## src/rtl/id_ex_stage.sv

```systemverilog
// ID/EX pipeline register with load-use hazard detection; optional perf counters (ID_EX_PERF_CNT_EN).
// Latency: ID inputs appear on EX outputs one cycle later; id_stall is combinational.
// Backpressure: !ex_ready holds the EX register and stalls IF/ID; flush overrides both.
module id_ex_stage #(
    parameter int DATA_W     = 32,
    parameter int REG_ADDR_W = 5
) (
    input  logic                  clk,
    input  logic                  rst,
    input  logic                  id_valid,
    input  logic [11:0]           id_ctrl,
    input  logic [3:0]            id_i_op,
    input  logic [DATA_W-1:0]     id_rs_data,
    input  logic [DATA_W-1:0]     id_rt_data,
    input  logic [15:0]           id_imm,
    input  logic [REG_ADDR_W-1:0] id_rs,
    input  logic [REG_ADDR_W-1:0] id_rt,
    input  logic [REG_ADDR_W-1:0] id_rd,
    input  logic [DATA_W-1:0]     id_pc4,
    input  logic                  flush,
    input  logic                  ex_ready,
    output logic                  id_stall,
    output logic                  ex_valid,
    output logic [11:0]           ex_ctrl,
    output logic [3:0]            ex_i_op,
    output logic [DATA_W-1:0]     ex_rs_data,
    output logic [DATA_W-1:0]     ex_rt_data,
    output logic [DATA_W-1:0]     ex_imm,
    output logic [REG_ADDR_W-1:0] ex_dest,
    output logic [DATA_W-1:0]     ex_pc4
`ifdef ID_EX_PERF_CNT_EN
    ,
    output logic [15:0]           stall_cnt,
    output logic [15:0]           flush_cnt
`endif
);

    // Control bus bit positions
    localparam int CTRL_REG_DEST   = 0;
    localparam int CTRL_BEQ        = 2;
    localparam int CTRL_BNE        = 3;
    localparam int CTRL_MEM_WRITE  = 4;
    localparam int CTRL_MEM_READ   = 5;
    localparam int CTRL_LUI_CALLED = 11;

    // EX stage registers
    logic                  ex_valid_q,   ex_valid_d;
    logic [11:0]           ex_ctrl_q,    ex_ctrl_d;
    logic [3:0]            ex_i_op_q,    ex_i_op_d;
    logic [DATA_W-1:0]     ex_rs_data_q, ex_rs_data_d;
    logic [DATA_W-1:0]     ex_rt_data_q, ex_rt_data_d;
    logic [DATA_W-1:0]     ex_imm_q,     ex_imm_d;
    logic [REG_ADDR_W-1:0] ex_dest_q,    ex_dest_d;
    logic [DATA_W-1:0]     ex_pc4_q,     ex_pc4_d;

    // Decode helpers
    logic                  uses_rt;
    logic                  dest_match;
    logic                  hazard;
    logic [REG_ADDR_W-1:0] id_dest;
    logic [DATA_W-1:0]     id_imm_ext;

    // Hazard detection: a load in EX whose destination is read by the ID instruction.
    // rt is a source for R-type (REG_DEST), branches and stores; otherwise it is the I-type target.
    always_comb begin
        uses_rt    = id_ctrl[CTRL_REG_DEST] | id_ctrl[CTRL_BEQ] |
                     id_ctrl[CTRL_BNE] | id_ctrl[CTRL_MEM_WRITE];
        dest_match = (ex_dest_q == id_rs) | (uses_rt & (ex_dest_q == id_rt));
        hazard     = id_valid & ex_valid_q & ex_ctrl_q[CTRL_MEM_READ] &
                     (ex_dest_q != '0) & dest_match;
        // A flushed ID instruction is wrong-path, so never hold it.
        id_stall   = ~flush & (hazard | ~ex_ready);
    end

    // Destination select and immediate extension for the incoming instruction.
    always_comb begin
        id_dest = id_ctrl[CTRL_REG_DEST] ? id_rd : id_rt;
        if (id_ctrl[CTRL_LUI_CALLED]) begin
            id_imm_ext = DATA_W'({id_imm, 16'b0});
        end else begin
            id_imm_ext = {{(DATA_W-16){id_imm[15]}}, id_imm};
        end
    end

    // Next-state for the EX register: flush, then hold on backpressure, then bubble on hazard, else load.
    always_comb begin
        ex_valid_d   = ex_valid_q;
        ex_ctrl_d    = ex_ctrl_q;
        ex_i_op_d    = ex_i_op_q;
        ex_rs_data_d = ex_rs_data_q;
        ex_rt_data_d = ex_rt_data_q;
        ex_imm_d     = ex_imm_q;
        ex_dest_d    = ex_dest_q;
        ex_pc4_d     = ex_pc4_q;
        if (flush || (ex_ready && hazard)) begin
            // Bubble: clear everything so a stale operand never looks meaningful.
            ex_valid_d   = 1'b0;
            ex_ctrl_d    = '0;
            ex_i_op_d    = '0;
            ex_rs_data_d = '0;
            ex_rt_data_d = '0;
            ex_imm_d     = '0;
            ex_dest_d    = '0;
            ex_pc4_d     = '0;
        end else if (ex_ready) begin
            ex_valid_d   = id_valid;
            ex_ctrl_d    = id_valid ? id_ctrl : 12'h000;
            ex_i_op_d    = id_i_op;
            ex_rs_data_d = id_rs_data;
            ex_rt_data_d = id_rt_data;
            ex_imm_d     = id_imm_ext;
            ex_dest_d    = id_dest;
            ex_pc4_d     = id_pc4;
        end
    end

    // EX register state with synchronous reset.
    always_ff @(posedge clk) begin
        if (rst) begin
            ex_valid_q   <= 1'b0;
            ex_ctrl_q    <= '0;
            ex_i_op_q    <= '0;
            ex_rs_data_q <= '0;
            ex_rt_data_q <= '0;
            ex_imm_q     <= '0;
            ex_dest_q    <= '0;
            ex_pc4_q     <= '0;
        end else begin
            ex_valid_q   <= ex_valid_d;
            ex_ctrl_q    <= ex_ctrl_d;
            ex_i_op_q    <= ex_i_op_d;
            ex_rs_data_q <= ex_rs_data_d;
            ex_rt_data_q <= ex_rt_data_d;
            ex_imm_q     <= ex_imm_d;
            ex_dest_q    <= ex_dest_d;
            ex_pc4_q     <= ex_pc4_d;
        end
    end

    assign ex_valid   = ex_valid_q;
    assign ex_ctrl    = ex_ctrl_q;
    assign ex_i_op    = ex_i_op_q;
    assign ex_rs_data = ex_rs_data_q;
    assign ex_rt_data = ex_rt_data_q;
    assign ex_imm     = ex_imm_q;
    assign ex_dest    = ex_dest_q;
    assign ex_pc4     = ex_pc4_q;

`ifdef ID_EX_PERF_CNT_EN
    logic [15:0] stall_cnt_q, stall_cnt_d;
    logic [15:0] flush_cnt_q, flush_cnt_d;

    // Saturating event counters: bubbles caused by load-use, and squashes of a live EX instruction.
    always_comb begin
        stall_cnt_d = stall_cnt_q;
        flush_cnt_d = flush_cnt_q;
        if (hazard && ex_ready && !flush && (stall_cnt_q != 16'hFFFF)) begin
            stall_cnt_d = stall_cnt_q + 16'd1;
        end
        if (flush && ex_valid_q && (flush_cnt_q != 16'hFFFF)) begin
            flush_cnt_d = flush_cnt_q + 16'd1;
        end
    end

    // Counter registers, cleared by reset.
    always_ff @(posedge clk) begin
        if (rst) begin
            stall_cnt_q <= '0;
            flush_cnt_q <= '0;
        end else begin
            stall_cnt_q <= stall_cnt_d;
            flush_cnt_q <= flush_cnt_d;
        end
    end

    assign stall_cnt = stall_cnt_q;
    assign flush_cnt = flush_cnt_q;
`endif

endmodule

```

## config.mk

```make
export PLATFORM = ihp-sg13g2
export DESIGN_NAME = id_ex_stage
export DESIGN_NICKNAME = d
export VERILOG_FILES = /design/src/rtl/id_ex_stage.sv
export SDC_FILE = /design/constraint.sdc
export NUM_CORES = 1
export LEC_CHECK = 0
export BUFFER_PORTS_ARGS = -buffer_cell sg13g2_buf_2
export CELL_PAD_IN_SITES_DETAIL_PLACEMENT = 1
export CELL_PAD_IN_SITES_GLOBAL_PLACEMENT = 1
export CORE_MARGIN = 30
export CORE_UTILIZATION = 42
export CTS_BUF_LIST = sg13g2_buf_8
export CTS_CLUSTER_DIAMETER = 100
export DETAILED_ROUTE_END_ITERATION = 10
export PLACE_DENSITY_LB_ADDON = 0.1
export SYNTH_ARGS = -nofsm -noshare
export SYNTH_HDL_FRONTEND = slang
export SYNTH_SLANG_ARGS = --single-unit
```

## constraint.sdc

```tcl
create_clock -name clk -period 3 [get_ports clk]
set_input_delay 0.6 -clock clk [delete_from_list [all_inputs] [get_ports clk]]
set_output_delay 0.6 -clock clk [all_outputs]
set_load 0.02 [all_outputs]
```

==> flow_metrics.tcl, run 1 <==
set metrics [dict create \
    drtPass1Iterations 4 \
    grt_pass1_wl_mm 49.1 \
    yosysTopAreaCell "dfrbpq_1" \
    setup_violations 0 \
    wl_metal4_um 173 \
    switchingPower_w 0.000811 \
    yosysTopAreaCellShare 0.614 \
    ys.warnings.count 1 \
    cts.sinks 150 \
    clkPwrFrac 0.371 \
    tapCellCount 0 \
    track_usage 0.0866 \
    combPwrFrac 0.059 \
    p_leak_nw 682 \
    htree_levels 5 \
    diodes 0 \
    die_h_um 229 \
    synth_area_leaders "dfrbpq_1 61%, o21ai_1 12%, nand2_1 9.2%, inv_1 4.7%, buf_16 3.4%" \
    antenna_left 0 \
    num_vias 5803 \
    max_slew_margin 0.763 \
    first_global_vias 6361 \
    grt_setup_unrepaired "no" \
    hp-class "reg2reg" \
    dp_slack_ps 628 \
    wire_per_inst_um 29.1 \
    area.sequential_um2 7350 \
    post_cts_resized 0 \
    timing.final.crit_share 0.677 \
    max-vdd-ir-drop_uv 3270 \
    outcome "complete, but fails checks" \
    whs_ps 278 \
    worst_slack_ps 969 \
    grt_max_degree 17 \
    crit_fanout 3 \
    power.internal_w 0.00410 \
    postCtsSetupBuffers 0 \
    die_x_um 229 \
    syn_to_final_growth_pct 39.4 \
    antenna_found_initial 0 \
    syn_inst 677 \
    cts_buffers 49 \
    drv_fanout 1 \
    fillers 1953 \
    hold_buffers 0 \
    synthSimpleGateAreaFrac 0.131 \
    multi_input_comb_area_um2 3290 \
    synth_area_um2 12000 \
    io_pins 299 \
    swShare 0.165 \
    dieArea_um2 52300 \
    synthMuxAreaShare 0 \
    period_minus_slack_ps 2030 \
    drv_cap 0 \
    tightest_slew_ps 595 \
    coreArea_um2 28000 \
    synth_xor_area_frac 0.0121 \
    end_kind "output port" \
    clk_latency_ps 300 \
    clk_pin_slew_ps 30 \
    reg2reg_depth 7 \
    path_class "in2out" \
    overflow 0 \
    wirelength_mm 34.9 \
    critPathRequiredTime_ps 2400 \
    viasPerCell 4.83 \
    dp_hpwl_mm 29.6 \
    io_buffers 298 \
    start_kind "primary input" \
    final_nets 1342 \
    clock-skew-final_ps 5.99 \
    final_max_slew_viol_count 0 \
    hold_violations 0 \
    drive_above_1_share 0.298 \
    clk_path_buf_depth 3 \
    drcViolationCount 0 \
    routabilityCongestion 0.590 \
    p_per_area_nw_per_um2 295 \
    violations "fanout limit" \
    critPathArrivalTime_ps 1430 \
    ys_types 22 \
    synth_comb_area_leader "compound AO/OA/AOI/OAI gates" \
    fin_tns_setup_ps 0 \
    ys_ff_latch 150 \
    tritoncts "done" \
    start_util 0.427 \
    holdPathStages 2 \
    num_rows 44 \
    p_seq_frac 0.570 \
    detail_route.iter0.violations 195 \
    yosysSeqAreaShare 0.614 \
    drt-metal2-wl_mm 19.3 \
    fmax_mhz 492 \
    avgSynthCellArea_um2 17.7 \
    root_buffer "buf_8" \
    synth_compound_gate_area_share 0.131 \
    metal3_length_mm 15.5 \
]
==> stage by stage <==
step                power [W]  cells   util  cell area (um^2)
floorplan             0.00297    826      -             13000
global placement      0.00311   1143  0.552             15500
detailed placement    0.00311   1143  0.552             15500
CTS                   0.00494   1202  0.595             16700
global route          0.00507   1202  0.595             16700
finish                0.00491   1202  0.595             16700
==> placed cells by master, fill, tap and decap left out, types with 2 or more instances in the layout <==
cell and n:
xor2_1 10, buf_1 53, o21ai_1 152, nand2_1 151, nor2_1 4, nand3b_1 15, nand3_1 12, inv_1 113
a21oi_1 20, buf_8 49, nor4_1 2, nor3_1 3, tiehi 150, dfrbpq_1 150, buf_2 307, nor2b_1 6
==> state kept, by name, indices dropped and copies added, names as in the netlist <==
name	count
ex_imm	32
ex_pc4	32
ex_rs_data	32
ex_rt_data	32
ex_ctrl	12
ex_dest	5
ex_i_op	4
ex_valid	1
==> path summary, 6_finish.rpt <==
path | from | endpoint | slack [ps]
hold reg to reg | ex_imm[1]$_SDFFE_PP0P_ | ex_imm[1]$_SDFFE_PP0P_ | 280
hold / removal | ex_imm[1]$_SDFFE_PP0P_ | ex_imm[1]$_SDFFE_PP0P_ | 280
setup / recovery | id_rs[1] | id_stall | 970
setup reg to reg | ex_dest[0]$_SDFFE_PP0P_ | ex_rs_data[19]$_SDFFE_PP0P_ | 1070
==> cells in the mapped netlist, drive strengths merged <==
cell type  number
xor2           10
nor4            3
a22oi           1
nor3            3
nor2b           6
inv           103
nand2         151
nand2b          1
tiehi           1
nand3b         15
a21oi          20
nand3          12
o21ai         152
nor2            4
buf            44
dfrbpq        150
nand4           1
==> worst max-delay path, stage by stage <==
cell and delay, ps:
buf_2 60, xor2_1 90, nor3_1 170, a22oi_1 140, o21ai_1 110, nor2b_1 120, buf_2 120
==> area by class of cell <==
class | count | share of cell area
clock buffers | 49 | 0.0693
clock inverters | 10 | 0.00326
inverters | 103 | 0.0336
multi-input cells | 379 | 0.197
flip-flops and latches | 150 | 0.441
tie cells | 150 | 0.0653
repair buffers | 361 | 0.191
==> cells by family after synthesis <==
logic type                after synthesis
AOI/OAI and AO/OA                     173
xor gates and xnor gates               10
buffers and inverters                 147
DFF                                   150
other                                   1
and+or+nand+nor                       196
==> power by group through the flow <==
stage	Clock, W	Combinational [W]	Sequential [W]
finish	0.00182	0.000289	0.00280
global route	0.00195	0.000319	0.00281
CTS	0.00185	0.000289	0.00280
detailed placement	0	0.000287	0.00282
global placement	0	0.000283	0.00282
floorplan	0	0.000121	0.00285
==> metal layers <==
layer / track usage / part of all wire / up-vias
Metal4: 0 / 0.0050 / 2
Metal1: - / - / 3160
Metal5: 0 / 0.000057 / -
Metal2: 0.216 / 0.55 / 2613
Metal3: 0.139 / 0.44 / 28
(Power assumes the default switching activity.)
==> run 2: changes to the inputs <==
--- a/config.mk
+++ b/config.mk
@@ -5,11 +5,12 @@
 export SDC_FILE = /design/constraint.sdc
 export NUM_CORES = 1
 export LEC_CHECK = 0
+export ABC_AREA = 1
 export BUFFER_PORTS_ARGS = -buffer_cell sg13g2_buf_2
 export CELL_PAD_IN_SITES_DETAIL_PLACEMENT = 1
 export CELL_PAD_IN_SITES_GLOBAL_PLACEMENT = 1
 export CORE_MARGIN = 30
-export CORE_UTILIZATION = 42
+export CORE_UTILIZATION = 41
 export CTS_BUF_LIST = sg13g2_buf_8
 export CTS_CLUSTER_DIAMETER = 100
 export DETAILED_ROUTE_END_ITERATION = 10
==> constraint.sdc (replaced) <==
create_clock -name clk -period 1.95 [get_ports clk]
set_input_delay 0.39 -clock clk [delete_from_list [all_inputs] [get_ports clk]]
set_output_delay 0.39 -clock clk [all_outputs]
set_load 0.02 [all_outputs]
==> run 2 against run 1 <==
  * Critical path depth is 1 higher
  * Largest power group unchanged
  * Sequential power up 54%
  * The flow still finishes with violations (fanout limit)
  * Non-clock buffer count unchanged
  * Total power rose by 59%
==> flow_metrics.tcl, run 2 <==
set metrics [dict create \
    outcome "complete, but fails checks" \
    violations "fanout limit" \
    antenna_found_initial 0 \
    p_per_area_nw_per_um2 437 \
    max-vdd-ir-drop_uv 6680 \
    avgSynthCellArea_um2 21.1 \
    synthTopCellsByCount "150 x dfrbpq_1, 101 x mux2_1, 101 x nor2b_2, 67 x nand2_1, 50 x nor2b_1" \
    drive_above_1_share 0.400 \
    critPathRequiredTime_ps 1560 \
    wire_per_inst_um 29.8 \
    synth_area_leaders "dfrbpq_1 55%, mux2_1 14%, nor2b_2 9.7%, buf_16 3.8%, nand2_1 3.7%" \
    reg2reg_slack_ps 470 \
    most-common-layout-cells "302 x buf_2, 150 x dfrbpq_1, 150 x tiehi" \
    grt_max_degree 17 \
    yosysTopAreaCellShare 0.555 \
    timing.final.crit_share 0.819 \
    dpl-instance-area_um2 16700 \
    clk_pin_slew_ps 30 \
    yosysSeqAreaShare 0.555 \
    crit_fanout 5 \
    swShare 0.168 \
    worstHoldStart "id_ctrl[6]" \
    max_slew_margin 0.892 \
    overflow 0 \
    reg2reg_depth 10 \
    viasPerCell 4.74 \
    dp_slack_ps 293 \
    io_pins 299 \
    whs_ps 337 \
    first_global_vias 6240 \
    detail_route.iter0.violations 253 \
    critPathArrivalTime_ps 1210 \
    final_max_slew_viol_count 0 \
    wirelength_mm 34.5 \
    start_util 0.415 \
    worst_slack_ps 352 \
    period_minus_slack_ps 1600 \
    routabilityCongestion 0.593 \
    ys_ff_latch 150 \
    synth_area_um2 13200 \
    dieArea_um2 57500 \
    diodes 0 \
    post_cts_resized 0 \
    setup_violations 0 \
    cts_buffers 49 \
    drv_fanout 1 \
    ys.warnings.count 1 \
    syn_inst 628 \
    ys_types 22 \
    synth.most_common_cell "dfrbpq_1" \
    root_buffer "buf_8" \
    clk_latency_ps 300 \
    postCtsSetupBuffers 0 \
    cts.sinks 150 \
    num_vias 5488 \
    die_h_um 240 \
    switchingPower_w 0.00131 \
    die_x_um 240 \
    fmax_mhz 626 \
    p_leak_nw 887 \
    coreArea_um2 31900 \
    clkPwrFrac 0.361 \
    final_nets 1298 \
    hp-class "in2reg" \
    track_usage 0.0783 \
    io_buffers 298 \
    grt_pass1_wl_mm 49.1 \
    p_seq_frac 0.551 \
    design_area_um2 17900 \
    grt_setup_unrepaired "no" \
    holdPathStages 4 \
    critical_path.reg2reg.startpoint "ex_dest[0]$_SDFFE_PP0P_" \
    combPwrFrac 0.087 \
    clock-skew-final_ps 5.34 \
    htree_levels 5 \
    reg2reg_to "ex_imm[31]$_SDFFE_PP0P_" \
    synth_ff_type "dfrbpq_1" \
    end_kind "output port" \
    path_class "reg2out" \
    syn_to_final_growth_pct 35.1 \
    drcViolationCount 0 \
    hold_violations 0 \
    yosysTopAreaCell "dfrbpq_1" \
    drv_cap 0 \
    holdPathEnd "ex_ctrl[6]$_SDFFE_PP0P_" \
    clk_path_buf_depth 3 \
    drtPass1Iterations 4 \
    tritoncts "done" \
    start_kind "flop" \
    dp_hpwl_mm 28.8 \
    tapCellCount 0 \
    power.internal_w 0.00651 \
    hold_buffers 0 \
    tightest_slew_ps 271 \
    num_rows 47 \
    antenna_left 0 \
    layout_commonest_cell "buf_2" \
    fin_tns_setup_ps 0 \
]
-- run 2: changes by cell type in the layout (fill, tap and decap cells not counted), moves of 6 or more --
cell and delta:
a21oi_1 -17, buf_1 +6, inv_1 -74, mux2_1 +101
nand2_1 -84, nand2_2 +7, nand3b_1 -15, nor2_1 +6
nor2b_1 +44, nor2b_2 +101, o21ai_1 -114, xnor2_1 +6
xor2_1 -6
-- run 2: metrics by stage --
| step | cells | utilization | total power, W |
|---|---|---|---|
| finish | 1158 | 0.561 | 0.00782 |
| floorplan | 777 | - | 0.00482 |
| global placement | 1099 | 0.523 | 0.00502 |
| CTS | 1158 | 0.561 | 0.00787 |
| detailed placement | 1099 | 0.523 | 0.00503 |
| global route | 1158 | 0.561 | 0.00808 |
-- run 2: final cells by class --
type                            count  area [um^2]
Sequential cell                   150         7350
Inverter                           30          165
Multi-Input combinational cell    408         4920
Fill cell                        2119        14000
Tie cell                          150         1090
Clock buffer                       49         1160
Clock inverter                     10         54.4
Timing Repair Buffer              361         3170
-- run 2: power groups by stage --
stage	Combinational (W)	Sequential, W	Clock, W
4_1_cts	0.000689	0.00431	0.00287
6_report	0.000683	0.00431	0.00282
3_5_place_dp	0.000683	0.00434	0
5_1_grt	0.000742	0.00432	0.00302
3_3_place_gp	0.000678	0.00434	0
2_1_floorplan	0.000433	0.00439	0
-- run 2: logic make-up after synthesis --
kind of cell | share of synthesized area
AO/OA/AOI/OAI | 0.0281
AND/OR/NAND/NOR | 0.194
buffers and inverters | 0.0737
multiplexers | 0.138
XOR/XNOR | 0.0110
other | 0.000548
flip-flops | 0.555
-- run 2: critical path, cell delays in order (launching register included) --
cell,delay [ps]
dfrbpq_1,250
xnor2_1,130
nand2_1,90
nor2b_2,70
nand2_2,50
nand2_2,50
nand2_1,50
a21oi_1,70
buf_2,130
-- run 2: layer usage --
metal,wire length [um],vias to the layer above,GRT usage
Metal1,-,3054,-
Metal2,18600,2400,0.189
Metal3,15500,34,0.129
Metal4,424,0,0.00180
Metal5,0,-,0
-- run 2: how the worst max path moves through the flow --
stage / slack (ps) / startpoint / endpoint
global route: 230 / ex_dest[4]$_SDFFE_PP0P_ / id_stall
finish: 350 / ex_dest[0]$_SDFFE_PP0P_ / id_stall
floorplan: 660 / id_ctrl[0] / id_stall
global placement: 340 / id_ctrl[0] / ex_imm[31]$_SDFFE_PP0P_
detailed placement: 290 / id_rs[0] / ex_imm[31]$_SDFFE_PP0P_
CTS: 320 / ex_dest[0]$_SDFFE_PP0P_ / id_stall
==> run 3: changes to the inputs <==
==> constraint.sdc (replaced) <==
create_clock -name clk -period 1.5 [get_ports clk]
set_input_delay 0.3 -clock clk [delete_from_list [all_inputs] [get_ports clk]]
set_output_delay 0.3 -clock clk [all_outputs]
set_load 0.02 [all_outputs]
==> run 3 against run 2 <==
  * The flow still finishes with violations (fanout limit)
  * Utilization rose by 0.96 points
  * Worst setup slack got worse by 260 ps
  * Critical path depth did not move
  * Sequential power rose by 30%
  * Sequential share of layout area fell by 0.64 points
  * Total power rose by 30%
  * Clock-buffer cell count did not move
  * First-iteration DRC count fell by 23%
  * Global-route usage barely moved
  * Largest power group unchanged
==> flow_metrics.tcl, run 3 (same netlist as run 2, synthesis figures left out) <==
set metrics [dict create \
    critPathRequiredTime_ps 1200 \
    tightest_slew_ps 243 \
    dpl-instance-area_um2 16900 \
    track_usage 0.0786 \
    outcome "complete, but fails checks" \
    root_buffer "buf_8" \
    antenna_found_initial 0 \
    antenna_left 0 \
    hold_buffers 0 \
    power_w 0.0102 \
    grt_setup_unrepaired "yes" \
    drive_above_1_share 0.424 \
    die_h_um 240 \
    detail_route.iter0.violations 195 \
    drcViolationCount 0 \
    max-vdd-ir-drop_uv 6810 \
    cts.sinks 150 \
    clk_pin_slew_ps 20 \
    most-common-layout-cells "311 x buf_2, 150 x tiehi, 145 x dfrbpq_1" \
    utilization 0.571 \
    stdcell_count 1170 \
    tapCellCount 0 \
    drv_fanout 1 \
    clk_path_buf_depth 3 \
    path_cells "xnor2_1 > nand2_2 > nor2_2 > nand2_2 > nand2_2 > nand2_2 > a21oi_2 > buf_8" \
    syn_to_final_growth_pct 37.4 \
    wirelength_mm 34.6 \
    slowest_stage "dfrbpq_2" \
    path_class "reg2out" \
    violations "fanout limit" \
    setup_violations 0 \
    grt_pass1_wl_mm 49.1 \
    routabilityCongestion 0.597 \
    diodes 0 \
    fmax_mhz 712 \
    dieArea_um2 57500 \
    crit_fanout 5 \
    timing.final.crit_share 0.936 \
    end_kind "output port" \
    num_rows 47 \
    wire_per_inst_um 29.5 \
    io_buffers 298 \
    layout_commonest_cell "buf_2" \
    htree_levels 5 \
    drtPass1Iterations 4 \
    cts_buffers 49 \
    final_max_slew_viol_count 0 \
    clock-skew-final_ps 4.48 \
    start_util 0.415 \
    coreArea_um2 31900 \
    grt_max_degree 17 \
    p_leak_nw 872 \
    clk_latency_ps 300 \
    path_common_cell "nand2_2" \
    max_slew_margin 0.903 \
    final_nets 1310 \
    overflow 0 \
    hold_violations 0 \
    hp-class "in2reg" \
    first_global_vias 6207 \
    slowest_delay_ps 220 \
    dp_hpwl_mm 29.3 \
    io_pins 299 \
    period_minus_slack_ps 1400 \
    design_area_um2 18200 \
    drv_cap 0 \
    die_x_um 240 \
    tritoncts "done" \
    place_inst 1107 \
    whs_ps 243 \
    p_per_area_nw_per_um2 560 \
    start_kind "flop" \
    critPathArrivalTime_ps 1100 \
    num_vias 5507 \
    viasPerCell 4.71 \
]
-- run 3: timing repair --
item | 4_1_cts | 5_1_grt
setup buffers | 0 | 4
pin swaps | 0 | 4
setup endpoints to repair | 1 | 1
resized for setup | 4 | 6
-- run 3: critical path: cells and delay by family, from the launching register on --
family | cells | cell delay, ps
compound gates | 1 | 90
xor+xnor | 1 | 110
buf+inv | 1 | 90
flops | 1 | 220
simple gates | 5 | 280
-- run 3: metrics by stage --
step	setup slack, ps	setup TNS [ps]
3_5_place_dp	15.0	0
4_1_cts	3.27	0
5_1_grt	-9.11	-9.11
2_1_floorplan	374	0
6_report	96.3	0
3_3_place_gp	119	0
-- run 3: path summary, 6_finish.rpt --
check                                from                       to  slack (ps)  cells after the start
setup / recovery  ex_dest[2]$_SDFFE_PP0P_                 id_stall         100                      8
hold / removal                 id_ctrl[6]  ex_ctrl[6]$_SDFFE_PP0P_         240                      4
setup reg to reg  ex_dest[2]$_SDFFE_PP0P_  ex_ctrl[6]$_SDFFE_PP0P_         150                     12
hold reg to reg   ex_ctrl[6]$_SDFFE_PP0P_  ex_ctrl[6]$_SDFFE_PP0P_         360                      3
-- run 3: cell type report --
class / count / area, um^2
Fill cell: 2115 / 13700
Sequential cell: 150 / 7360
Inverter: 30 / 165
Clock inverter: 10 / 54.4
Multi-Input combinational cell: 408 / 4930
Timing Repair Buffer: 373 / 3450
Clock buffer: 49 / 1160
Tie cell: 150 / 1090
-- run 3: where the power goes --
group / switching, W / internal [W] / total [W]
clock network: 0.00126 / 0.00241 / 0.00366
logic: 0.000408 / 0.000516 / 0.000924
registers: 0.0000395 / 0.00557 / 0.00560
-- run 3: layer usage --
layer   routed length, um  track usage
Metal2              18900        0.193
Metal3              15500        0.128
Metal4                130            0
Metal5                  0            0
